==> config.mk <==
export PLATFORM = ihp-sg13g2
export DESIGN_NAME = bsg_comm_link_pattern_gen
export DESIGN_NICKNAME = d
export VERILOG_FILES = /design/src/rtl/bsg_comm_link_pattern_gen.sv
export SDC_FILE = /design/constraint.sdc
export NUM_CORES = 1
export LEC_CHECK = 0
export ABC_AREA = 0
export BUFFER_PORTS_ARGS = -buffer_cell sg13g2_buf_1
export CAP_MARGIN = 20
export CORE_UTILIZATION = 35
export DETAILED_ROUTE_END_ITERATION = 16
export SLEW_MARGIN = 30
export SYNTH_ARGS = -nofsm -noshare
export SYNTH_HDL_FRONTEND = slang
export SYNTH_SLANG_ARGS = --single-unit
==> constraint.sdc <==
create_clock -name clk -period 2 [get_ports clk]
set_input_delay 0.1 -clock clk [delete_from_list [all_inputs] [get_ports clk]]
set_output_delay 0.1 -clock clk [all_outputs]
set_load 0.02 [all_outputs]
==> src/rtl/bsg_comm_link_pattern_gen.sv <==
// Loopback traffic source: emits self-describing ring packets (seq, LFSR, seq-keyed bytes)
// on a valid/ready port, optionally spaced by idle gaps, and flags done after a fixed count.
module bsg_comm_link_pattern_gen #(
  parameter int unsigned channel_width_p = 8,
  parameter int unsigned ring_bytes_p    = 10,
  parameter int unsigned iterations_p    = 16,
  parameter int unsigned gap_cycles_p    = 0,
  parameter logic [15:0] lfsr_seed_p     = 16'hACE1,
  parameter int unsigned counter_width_p = 32
) (
  input  logic                                      clk,
  input  logic                                      reset_i,
  input  logic                                      en_i,
  input  logic                                      ready_i,
  output logic                                      v_o,
  output logic [ring_bytes_p*channel_width_p-1:0]   data_o,
  output logic [counter_width_p-1:0]                sent_count_o,
  output logic                                      done_o
);

  localparam int unsigned GapW = (gap_cycles_p > 1) ? $clog2(gap_cycles_p + 1) : 1;
  localparam logic [15:0] SeedEff = (lfsr_seed_p == 16'h0000) ? 16'h0001 : lfsr_seed_p;
  localparam logic [counter_width_p-1:0] IterCnt = counter_width_p'(iterations_p);
  localparam logic [GapW-1:0] GapInit = GapW'(gap_cycles_p);

  typedef enum logic [1:0] {StIdle, StSend, StGap, StDone} state_e;

  state_e                     state_q, state_d;
  logic [GapW-1:0]            gap_q, gap_d;
  logic [15:0]                seq_q, seq_d;
  logic [15:0]                lfsr_q, lfsr_d;
  logic [counter_width_p-1:0] cnt_q, cnt_d;
  logic                       xfer;

  assign xfer = (state_q == StSend) && ready_i;

  always_comb begin
    state_d = state_q;
    gap_d   = gap_q;
    seq_d   = seq_q;
    lfsr_d  = lfsr_q;
    cnt_d   = cnt_q;
    if (xfer) begin
      seq_d  = seq_q + 16'd1;
      lfsr_d = {lfsr_q[14:0], lfsr_q[15] ^ lfsr_q[13] ^ lfsr_q[12] ^ lfsr_q[10]};
      cnt_d  = cnt_q + counter_width_p'(1);
    end
    case (state_q)
      StIdle: if (en_i) state_d = StSend;
      StSend: begin
        // The offered packet is only withdrawn by a transfer, never by en_i.
        if (ready_i) begin
          if ((iterations_p != 0) && (cnt_d == IterCnt)) begin
            state_d = StDone;
          end else if (gap_cycles_p > 0) begin
            state_d = StGap;
            gap_d   = GapInit;
          end else begin
            state_d = en_i ? StSend : StIdle;
          end
        end
      end
      StGap: begin
        gap_d = gap_q - GapW'(1);
        if (gap_q == GapW'(1)) state_d = en_i ? StSend : StIdle;
      end
      StDone:  state_d = StDone;
      default: state_d = StIdle;
    endcase
  end

  always_ff @(posedge clk) begin
    if (reset_i) begin
      state_q <= StIdle;
      gap_q   <= '0;
      seq_q   <= '0;
      lfsr_q  <= SeedEff;
      cnt_q   <= '0;
    end else begin
      state_q <= state_d;
      gap_q   <= gap_d;
      seq_q   <= seq_d;
      lfsr_q  <= lfsr_d;
      cnt_q   <= cnt_d;
    end
  end

  always_comb begin
    data_o        = '0;
    data_o[15:0]  = seq_q;
    data_o[31:16] = lfsr_q;
    for (int k = 4; k < int'(ring_bytes_p); k++) begin
      data_o[k*channel_width_p +: channel_width_p] = channel_width_p'(8'(k) ^ seq_q[7:0]);
    end
  end

  assign v_o          = (state_q == StSend);
  assign done_o       = (state_q == StDone);
  assign sent_count_o = cnt_q;

endmodule
* Word level (Yosys, flattened, before mapping)
Index checks and enable logic that the tools add are counted.
Storage, ports and cells: register bits after elaboration 67, input bits 4, output and inout bits 114, logic and storage cells 34
Cells by class: add/sub/neg operators 3, equality and inequality tests 7, multiplexer cells 7, bitwise operators 9, reduce and logical (&&, ||, !) cells 3
Operator list (number):
- $add A32 B1 Y32 const B | 1
- $eq A32 B5 Y1 const B | 1
- $mux W32 | 1
- $add A16 B1 Y16 const B | 1
- $mux W2 | 4
- $pmux W2 S4 | 1
- $ne A2 B2 Y1 const B | 3
- $not A2 Y2 | 3
- $eq A2 B2 Y1 const B | 2
- $not A3 Y3 | 1
- $reduce_and A3 Y1 | 1
- $xor A1 B1 Y1 | 3
- $eq A2 B1 Y1 const B | 1
- $logic_not A2 Y1 | 1
- $not A1 Y1 | 2
- $logic_and A1 B1 Y1 | 1
- $mux W1 | 1
- $sub A1 B1 Y1 const B | 1

* Depth between registers and ports, before layout
Gate-level depths: netlist (run 1).
depth after elaboration 7, depth in mapped cells 9, depth with buffers taken out 7

* Worst setup path after synthesis (run 1)
No wires, ideal clock.
path type register -> register, start register cnt_q[7] (netlist: sent_count_o[7]), end register state_q[0], setup time 0.138 ns, data arrival time 1.504 ns, required time 1.862 ns, slack 0.358 ns, cell stages (with the launch flop) 8, buffers on the path 0, period minus slack after synthesis 1.642 ns, path through dfrbpq_1 nand4_1 nor4_2 nand3_1 mux2_1 and4_1 nand3_1 a221oi_1
On the way: word-level cells in the longest chain between the ends 6
RTL lines:
- start, declared | line 32 | logic [counter_width_p-1:0] cnt_q, cnt_d;
- start signal, assigned | line 84 | cnt_q <= cnt_d;
- $add A32 B1 Y32 | line 46 | cnt_d = cnt_q + counter_width_p'(1);
- $mux W32 (*) | line 43 | if (xfer) begin
- $eq A32 B5 Y1 (*) | line 53 | if ((iterations_p != 0) && (cnt_d == IterCnt)) begin
- $mux W2 (*) | line 53
- $mux W2 (*) | line 52 | if (ready_i) begin
- $pmux W2 S4 (*) | line 48 | case (state_q)
- end signal, assigned | line 74 | state_q <= StIdle;
- end signal, assigned | line 80 | state_q <= state_d;
- end, declared | line 28 | state_e state_q, state_d;
Every way passes the cells marked *; elsewhere a longest branch is shown, timed or not. The select of a mux whose other input is x is not followed. A chain may end at the register's enable or synchronous reset.

* Worst setup path in the final report (run 1)
start register state_q[0], end register state_q[0]
On the way: word-level cells in the longest chain between the ends 7, elaborated cells between the ends (all ways) 14, those cells by class 7 x eq/ne; 4 x mux; 3 x reduce/logical
RTL lines:
- $eq A2 B1 Y1 | line 35, 48
- $logic_and A1 B1 Y1 | line 35 | assign xfer = (state_q == StSend) && ready_i;
- $mux W32 | line 43
- $eq A32 B5 Y1 | line 53
- $mux W2 | line 53
- $mux W2 | line 52
- $pmux W2 S4 | line 48
Parallel ways exist; a longest one is shown, timed or not. The select of a mux whose other input is x is not followed.

==> flow_metrics.py, run 1 <==
metrics = {
    "detailed_routing": {
        "wl_per_cell_um": 21.6,
        "post-route-drc-count": 0,
        "metal3_length_um": 6110,
        "via_per_inst": 5.00,
        "drtAntennaViolNets": 0,
        "drt_first_iter_violations": 146,
        "vias": 3033,
        "wl_metal4_um": 108,
        "dr.pass1.iters": 4,
        "wl_um": 13100,
        "metal2_length_um": 6880,
    },
    "timing": {
        "fin_tns_setup_ns": 0,
        "drv_fanout": 1,
        "setup_viol": 0,
        "fin_skew_ns": 0.00332,
        "tightest_slew_ns": 0.304,
        "timing.final.crit_share": 0.914,
        "layout_min_cycle_time_ns": 1.83,
        "fmaxAchievable_mhz": 547,
        "slew_viol_final": 0,
        "hold_violations": 0,
        "relSlewSlack": 0.879,
    },
    "global_route": {
        "grt_max_degree": 17,
        "track_usage": 0.0589,
        "antenna_found_initial": 0,
        "grt_pass1_vias": 3087,
        "grt_first_pass_wirelength_um": 19700,
        "grt.overflow.total": 0,
    },
    "worst_setup_path": {
        "crit_type": "reg -> reg",
        "slowest_delay_ns": 0.32,
        "path_cells": "nand3b_1 -> nor4_1 -> mux2_1 -> nor4_1 -> and4_1 -> nand3_1 -> a221oi_1",
        "cp-start-kind": "flop",
        "worstPathRequired_ns": 2.19,
        "r2r_start": "state_q[0]$_SDFFE_PP0P_",
        "crit_top_cell": "nor4_1",
        "slowest_stage": "nor4_1",
        "cp.arrival_ns": 2.02,
        "crit_family": "simple AND/OR/NAND/NOR gates",
        "rr_worst_depth": 7,
        "end_kind": "flop",
        "reg2reg_to": "state_q[0]$_SDFFE_PP0P_",
        "worst-path-max-fanout": 6,
        "r2r_setup_slack_ns": 0.17,
        "worst-path-buf-inv": 0,
    },
    "yosys": {
        "synth_area_leader_cell": "dfrbpq_1",
        "ys_seq_area_frac": 0.494,
        "synth-seq-cells": 67,
        "netlist_top_cells_area": "dfrbpq_1, nor2_1, xnor2_1, buf_1, xor2_1",
        "ys_types": 31,
        "syn_area_mm2": 0.00664,
        "syn_avg_cell_area_um2": 15.9,
        "yosysWarnings": 1,
        "syn_inst": 417,
        "yosysTopAreaCellShare": 0.494,
    },
    "cts": {
        "cts_tree": "built",
        "clk_pin_slew_ns": 0.04,
        "h-tree-depth": 4,
        "clock_latency_ns": 0.33,
        "clk_path_buf_depth": 2,
        "cts_buffers": 17,
        "clockRootBuffer": "buf_4",
        "cts.sinks": 67,
    },
    "final_layout": {
        "area_delta_synth_final_pct": 24.7,
        "diodes": 0,
        "final_cell_mix": "buf_1, dfrbpq_1, tiehi, nor2_1, nand2_1",
        "layout.nets": 600,
        "final_common_cell": "buf_1",
        "drive_gt1_frac": 0.0412,
    },
    "placement": {
        "dpl.hpwl_um": 10600,
        "io_buffers": 117,
        "gp_congestion": 0.504,
    },
    "floorplanning": {
        "tapCellCount": 0,
        "start_util": 0.356,
        "ios": 118,
        "die-area_mm2": 0.0299,
        "chipWidth_um": 173,
        "die_y_um": 173,
        "rows": 36,
        "coreArea_mm2": 0.0187,
    },
    "worst_hold_path": {
        "holdCritStartpoint": "ready_i",
        "min_to": "state_q[1]$_SDFFE_PP0P_",
        "holdPathStages": 4,
        "worst_hold_path_type": "in -> reg",
    },
    "run_status": {
        "violations": "fanout limit",
        "status": "finished, violations left",
    },
    "pwr": {
        "total_power_w": 0.00294,
        "irDropWorstVdd_mv": 2.23,
        "p_leak_nw": 675,
        "power_density_mw_per_mm2": 354,
    },
    "flow_run": {
        "maxCapViolations": 0,
    },
}
## area by class of cell
class	count	area (um2)
Fill cell	1176	10400
Tie cell	67	486
Multi-Input combinational cell	273	2830
Sequential cell	67	3280
Timing Repair Buffer	152	1120
Clock inverter	13	70.8
Clock buffer	17	392
Inverter	18	98.0
## power breakdown
part / switching (W) / total [W] / internal [W]
combinational: 0.0000685 / 0.000102 / 0.0000330
clock: 0.000391 / 0.00101 / 0.000622
sequential: 0.0000100 / 0.00182 / 0.00181
total: 0.000469 / 0.00294 / 0.00247
## kinds of logic after synthesis
| group | synth area share |
|---|---|
| mux | 0.0328 |
| flops | 0.494 |
| buf+inv | 0.0803 |
| simple gates | 0.236 |
| compound gates | 0.0420 |
| other cells | 0.00109 |
| xor+xnor | 0.114 |
## worst max path at each step
| stage | start | end | slack, ns | cells after the start |
|---|---|---|---|---|
| final | state_q[0]$_SDFFE_PP0P_ | state_q[0]$_SDFFE_PP0P_ | 0.17 | 7 |
| after global routing | state_q[0]$_SDFFE_PP0P_ | state_q[0]$_SDFFE_PP0P_ | -0.007 | 7 |
| after CTS | state_q[0]$_SDFFE_PP0P_ | state_q[0]$_SDFFE_PP0P_ | 0.1 | 8 |
| after detailed placement | state_q[0]$_SDFFE_PP0P_ | state_q[0]$_SDFFE_PP0P_ | 0.11 | 8 |
| after global placement | seq_q[1]$_SDFFE_PP0P_ | seq_q[15]$_SDFFE_PP0P_ | 0.14 | 7 |
| after floorplan | sent_count_o[7]$_SDFF_PP0_ | state_q[0]$_SDFFE_PP0P_ | 0.36 | 7 |
## metrics by stage
step	setup WS [ns]	instances	cell area (um2)	utilization	hold WS, ns
floorplan	0.358	483	7120	-	0.228
global placement	0.140	570	7740	0.414	0.290
detailed placement	0.109	570	7740	0.414	0.297
CTS	0.0994	602	8240	0.441	0.108
global route	-0.00662	607	8290	0.444	0.117
finish	0.173	607	8290	0.444	0.125
## Yosys cell counts
master    number
dfrbpq_1      67
nor2_1        62
buf_1         56
nand2_1       41
xnor2_1       30
xor2_1        22
inv_1         18
a21oi_1       14
nand3_1       13
or2_1         13
mux2_1        12
nand4_1       12
nor3_1         9
o21ai_1        7
and3_1         5
nor4_1         5
and2_1         4
a21o_1         3
and4_1         3
nor2b_1        3
a221oi_1       2
a22oi_1        2
buf_4          2
nand2b_1       2
nand3b_1       2
nor4_2         2
or3_1          2
nor2_2         1
or2_2          1
or3_2          1
tiehi          1
## sequential cells by signal, indices dropped and copies added, names as in the netlist
name	count
state_q	2
gap_q	1
seq_q	16
lfsr_q	16
sent_count_o	32
## metal layers
metal	part of all wire	GRT usage
Metal2	0.53	0.146
Metal3	0.47	0.0949
Metal4	0.0082	0
Metal5	0	0
## worst reg2reg max path: cells and delay by family, from the launching register on
kind	cells	stage delay, ns
muxes	1	0.23
DFF	1	0.24
AOI/OAI and AO/OA	1	0.15
and+or+nand+nor	5	1.06
## what timing repair did
action | in CTS | in global routing
resized for setup | 0 | 1
hold buffers | 2 | 0
hold endpoints to repair | 4 | 0
setup buffers | 0 | 5
setup endpoints to repair | 0 | 3
(Power assumes the default switching activity.)
==> run 2, diff against run 1 <==
==> constraint.sdc (replaced) <==
create_clock -name clk -period 1.6 [get_ports clk]
set_input_delay 0.08 -clock clk [delete_from_list [all_inputs] [get_ports clk]]
set_output_delay 0.08 -clock clk [all_outputs]
set_load 0.02 [all_outputs]
==> run 2 against run 1 <==
Effect of this change: the flow finishes with violations (fanout limit, setup timing); die area unchanged; fmax up 14%; cell count up 4.8%; sequential power up 25%; combinational power up 35%; core utilization up 1.7 points.
==> flow_metrics.py, run 2 (synthesis gave the netlist of run 1 again) <==
metrics = {
    "worst_setup_path": {
        "r2r_setup_slack_ns": -0.007,
        "r2r_start": "state_q[1]$_SDFFE_PP0P_",
        "reg2reg_to": "state_q[0]$_SDFFE_PP0P_",
        "crit_top_cell": "buf_8",
        "worst-path-max-fanout": 5,
        "cp-start-kind": "flop",
        "cp.arrival_ns": 1.80,
        "rr_worst_depth": 10,
        "crit_type": "reg -> reg",
        "slowest_stage": "and4_1",
        "path_cells": "nand3b_1 -> buf_8 -> nor4_2 -> buf_2 -> buf_8 -> nand4_1 -> a22oi_1 -> and4_1 -> nand3_1 -> a221oi_1",
        "end_kind": "flop",
        "slowest_delay_ns": 0.20,
        "worstPathRequired_ns": 1.79,
    },
    "timing": {
        "fin_ws_ns": -0.00721,
        "fmaxAchievable_mhz": 622,
        "layout_min_cycle_time_ns": 1.61,
        "fin_skew_ns": 0.00659,
        "slew_viol_final": 0,
        "timing.final.crit_share": 1.00,
        "relSlewSlack": 0.908,
        "hold_violations": 0,
        "setup_viol": 1,
        "drv_fanout": 1,
        "tightest_slew_ns": 0.231,
        "grt_setup_unrepaired": "yes",
    },
    "pwr": {
        "p_leak_nw": 664,
        "irDropWorstVdd_mv": 4.26,
        "total_power_w": 0.00371,
        "power_density_mw_per_mm2": 432,
    },
    "floorplanning": {
        "tapCellCount": 0,
        "ios": 118,
        "die-area_mm2": 0.0299,
        "start_util": 0.356,
        "chipWidth_um": 173,
        "die_y_um": 173,
        "coreArea_mm2": 0.0187,
        "rows": 36,
    },
    "final_layout": {
        "final_cell_mix": "buf_1, tiehi, nor2_1, dfrbpq_1, nand2_1",
        "fin_cells": 636,
        "diodes": 0,
        "layout.area.seq_mm2": 0.00330,
        "largest_reg_flops": 32,
        "final_common_cell": "buf_1",
        "layout.nets": 627,
        "multiInputGateArea_mm2": 0.00286,
        "drive_gt1_frac": 0.0739,
        "fillers": 1143,
        "area_delta_synth_final_pct": 29.4,
    },
    "cts": {
        "h-tree-depth": 4,
        "cts_buffers": 17,
        "clock_latency_ns": 0.33,
        "cts_tree": "built",
        "clockRootBuffer": "buf_4",
        "cts.sinks": 67,
        "clk_pin_slew_ns": 0.03,
        "clk_path_buf_depth": 2,
    },
    "global_route": {
        "grt_pass1_vias": 3185,
        "track_usage": 0.0616,
        "grt.overflow.total": 0,
        "grt_first_pass_wirelength_um": 20900,
        "antenna_found_initial": 0,
        "grt_max_degree": 17,
    },
    "detailed_routing": {
        "via_per_inst": 4.82,
        "vias": 3064,
        "drtAntennaViolNets": 0,
        "post-route-drc-count": 0,
        "drt_first_iter_violations": 170,
        "wl_metal4_um": 103,
        "wl_per_cell_um": 21.4,
        "wl_um": 13600,
        "dr.pass1.iters": 4,
        "metal2_length_um": 7350,
        "metal3_length_um": 6130,
    },
    "flow_run": {
        "maxCapViolations": 0,
    },
    "worst_hold_path": {
        "holdPathStages": 6,
        "min_to": "sent_count_o[7]$_SDFF_PP0_",
        "holdCritStartpoint": "ready_i",
        "worst_hold_path_type": "in -> reg",
    },
    "placement": {
        "io_buffers": 117,
        "dpl.hpwl_um": 10800,
        "gp_congestion": 0.508,
        "dp.cells": 593,
    },
    "run_status": {
        "violations": "fanout limit, setup timing",
        "status": "finished, violations left",
    },
}
run 2: worst max path at each step:
stage | start | endpoint
3_3_place_gp | ready_i | state_q[0]$_SDFFE_PP0P_
5_1_grt | sent_count_o[1]$_SDFF_PP0_ | state_q[0]$_SDFFE_PP0P_
2_1_floorplan | sent_count_o[4]$_SDFF_PP0_ | state_q[0]$_SDFFE_PP0P_
4_1_cts | state_q[1]$_SDFFE_PP0P_ | state_q[0]$_SDFFE_PP0P_
6_report | state_q[1]$_SDFFE_PP0P_ | state_q[0]$_SDFFE_PP0P_
3_5_place_dp | ready_i | state_q[0]$_SDFFE_PP0P_
run 2: repair_timing:
| action | in CTS | in global routing |
|---|---|---|
| hold endpoints to repair | 2 | 0 |
| hold buffers | 2 | 0 |
| setup buffers | 0 | 9 |
| resized for setup | 1 | 7 |
| pin swaps | 1 | 14 |
| setup endpoints to repair | 1 | 7 |
run 2: stage by stage:
stage	utilization	setup slack [ns]	hold slack, ns	instance area [um2]	TNS [ns]
finish	0.460	-0.00721	0.180	8590	-0.00721
global placement	0.426	0.0686	0.295	7960	0
global route	0.460	-0.163	0.180	8590	-0.265
detailed placement	0.426	0.00411	0.301	7960	0
CTS	0.454	0.00385	0.167	8470	0
floorplan	-	0.00404	0.208	7150	0
run 2: power breakdown:
group          switching (W)  internal (W)
clock network       0.000508      0.000791
registers         0.00000992       0.00226
logic              0.0000921     0.0000454
total               0.000610       0.00310
run 2: routing by layer:
| layer | up-vias | share of wire | GRT usage |
|---|---|---|---|
| Metal1 | 1739 | - | - |
| Metal5 | - | 0.00044 | 0 |
| Metal3 | 22 | 0.45 | 0.0927 |
| Metal2 | 1301 | 0.54 | 0.161 |
| Metal4 | 2 | 0.0076 | 0 |
run 2: area by class of cell:
class                      count  area share
sequential                    67       0.384
multi-input combinational    273       0.332
timing repair buffer         179       0.160
tie                           67      0.0566
clock buffer                  19      0.0473
inverter                      18      0.0114
clock inverter                13     0.00823
run 2: worst max-delay path: cells and delay by family, from the launching register on:
kind	cells	cell delay, ns
flops	1	0.17
buf+inv	3	0.35
simple gates	5	0.68
compound gates	2	0.28
==> run 3, diff against run 2 <==
--- a/config.mk
+++ b/config.mk
@@ -10,6 +10,7 @@
 export CAP_MARGIN = 20
 export CORE_UTILIZATION = 35
 export DETAILED_ROUTE_END_ITERATION = 16
+export SKIP_CTS_REPAIR_TIMING = 1
 export SLEW_MARGIN = 30
 export SYNTH_ARGS = -nofsm -noshare
 export SYNTH_HDL_FRONTEND = slang
==> run 3 against run 2 <==
Effect of this change: largest power group unchanged; clock skew is essentially flat; critical path type unchanged; first-iteration DRC count is 0.59% higher; the flow finishes with violations (fanout limit); flip-flop and latch count did not move; cell area fell by 0.19%; critical endpoint unchanged; via count is 0.20% lower.
==> flow_metrics.py, run 3 (synthesis gave the netlist of run 1 again) <==
metrics = {
    "global_route": {
        "track_usage": 0.0616,
        "antenna_found_initial": 0,
        "grt.overflow.total": 0,
        "grt_first_pass_wirelength_um": 20900,
        "grt_pass1_vias": 3175,
        "grt_max_degree": 17,
    },
    "final_layout": {
        "final_common_cell": "buf_1",
        "final_cell_mix": "buf_1, tiehi, nor2_1, dfrbpq_1, nand2_1",
        "drive_gt1_frac": 0.0740,
        "fillers": 1144,
        "diodes": 0,
        "fin_util": 0.459,
        "largest_reg_flops": 32,
        "area_delta_synth_final_pct": 29.1,
        "layout.nets": 626,
    },
    "timing": {
        "fin_ws_ns": 0.00644,
        "relSlewSlack": 0.908,
        "tightest_slew_ns": 0.231,
        "setup_viol": 0,
        "drv_fanout": 1,
        "hold_violations": 0,
        "slew_viol_final": 0,
        "timing.final.crit_share": 0.996,
        "fmaxAchievable_mhz": 628,
        "layout_min_cycle_time_ns": 1.59,
        "grt_setup_unrepaired": "yes",
        "fin_skew_ns": 0.00644,
    },
    "pwr": {
        "power_density_mw_per_mm2": 432,
        "irDropWorstVdd_mv": 4.26,
        "p_leak_nw": 665,
    },
    "placement": {
        "gp_congestion": 0.508,
        "dp_slack_ns": 0.00411,
        "io_buffers": 117,
        "dpl.hpwl_um": 10800,
    },
    "worst_setup_path": {
        "cp.arrival_ns": 1.78,
        "cp-start-kind": "flop",
        "path_cells": "nand3b_1 -> buf_8 -> nor4_2 -> buf_2 -> buf_8 -> nand4_1 -> a22oi_1 -> and4_1 -> nand3_1 -> a221oi_1",
        "crit_family": "simple AND/OR/NAND/NOR gates",
        "crit_type": "reg -> reg",
        "worst-path-buf-inv": 3,
        "worstPathRequired_ns": 1.79,
        "end_kind": "flop",
        "slowest_delay_ns": 0.19,
        "slowest_stage": "and4_1",
        "rr_worst_depth": 10,
        "crit_top_cell": "buf_8",
        "critPathLaunch": "state_q[1]$_SDFFE_PP0P_",
        "r2r_start": "state_q[1]$_SDFFE_PP0P_",
        "worst-path-max-fanout": 5,
        "worst-path-stages": 10,
    },
    "detailed_routing": {
        "wl_metal4_um": 161,
        "wl_per_cell_um": 21.4,
        "wl_um": 13600,
        "vias": 3058,
        "via_per_inst": 4.82,
        "metal3_length_um": 6120,
        "dr.pass1.iters": 4,
        "metal2_length_um": 7280,
        "drtAntennaViolNets": 0,
        "drt_first_iter_violations": 171,
        "post-route-drc-count": 0,
    },
    "worst_hold_path": {
        "worst_hold_path_type": "in -> reg",
        "holdPathStages": 2,
        "holdCritStartpoint": "reset_i",
    },
    "run_status": {
        "status": "finished, violations left",
        "violations": "fanout limit",
    },
    "floorplanning": {
        "coreArea_mm2": 0.0187,
        "tapCellCount": 0,
        "die_y_um": 173,
        "die-area_mm2": 0.0299,
        "start_util": 0.356,
        "rows": 36,
        "ios": 118,
        "chipWidth_um": 173,
    },
    "cts": {
        "cts.sinks": 67,
        "cts_tree": "built",
        "cts_buffers": 17,
        "h-tree-depth": 4,
        "clk_pin_slew_ns": 0.03,
        "clock_latency_ns": 0.33,
        "clockRootBuffer": "buf_4",
        "clk_path_buf_depth": 2,
    },
    "flow_run": {
        "maxCapViolations": 0,
    },
}
[run 3: routing by layer]
layer / GRT usage / share of wire / vias to the layer above
Metal4: 0 / 0.012 / 0
Metal5: 0 / 0 / -
Metal1: - / - / 1737
Metal2: 0.161 / 0.54 / 1297
Metal3: 0.0926 / 0.45 / 24
[run 3: final timing paths]
check                       endpoint  slack [ns]
max          state_q[0]$_SDFFE_PP0P_       0.006
min           lfsr_q[8]$_SDFFE_PP0P_        0.01
max reg2reg  state_q[0]$_SDFFE_PP0P_       0.006
min reg2reg  lfsr_q[12]$_SDFFE_PP0P_        0.31
[run 3: metrics by stage]
| stage | total power (W) | area (um2) | cells | hold WS (ns) | setup TNS [ns] |
|---|---|---|---|---|---|
| 2_1_floorplan | 0.00239 | 7150 | 483 | 0.208 | 0 |
| 3_3_place_gp | 0.00243 | 7960 | 593 | 0.295 | 0 |
| 3_5_place_dp | 0.00243 | 7960 | 593 | 0.301 | 0 |
| 4_1_cts | 0.00374 | 8440 | 625 | -0.0218 | -0.00745 |
| 5_1_grt | 0.00384 | 8580 | 635 | 0.00794 | -0.263 |
| 6_report | 0.00371 | 8580 | 635 | 0.0122 | 0 |
[run 3: layout make-up]
type / count / area (um2) / share of cell area
clock buffers: 19 / 406 / 0.0474
clock inverters: 13 / 70.8 / 0.00825
tie cells: 67 / 486 / 0.0567
flip-flops and latches: 67 / 3300 / 0.384
inverters: 18 / 98.0 / 0.0114
repair buffers: 178 / 1360 / 0.159
multi-input cells: 273 / 2860 / 0.333
[run 3: report_power, final]
part	internal [W]	switching (W)
registers	0.00226	0.00000992
logic	0.0000441	0.0000919
clock network	0.000791	0.000506
total	0.00310	0.000608
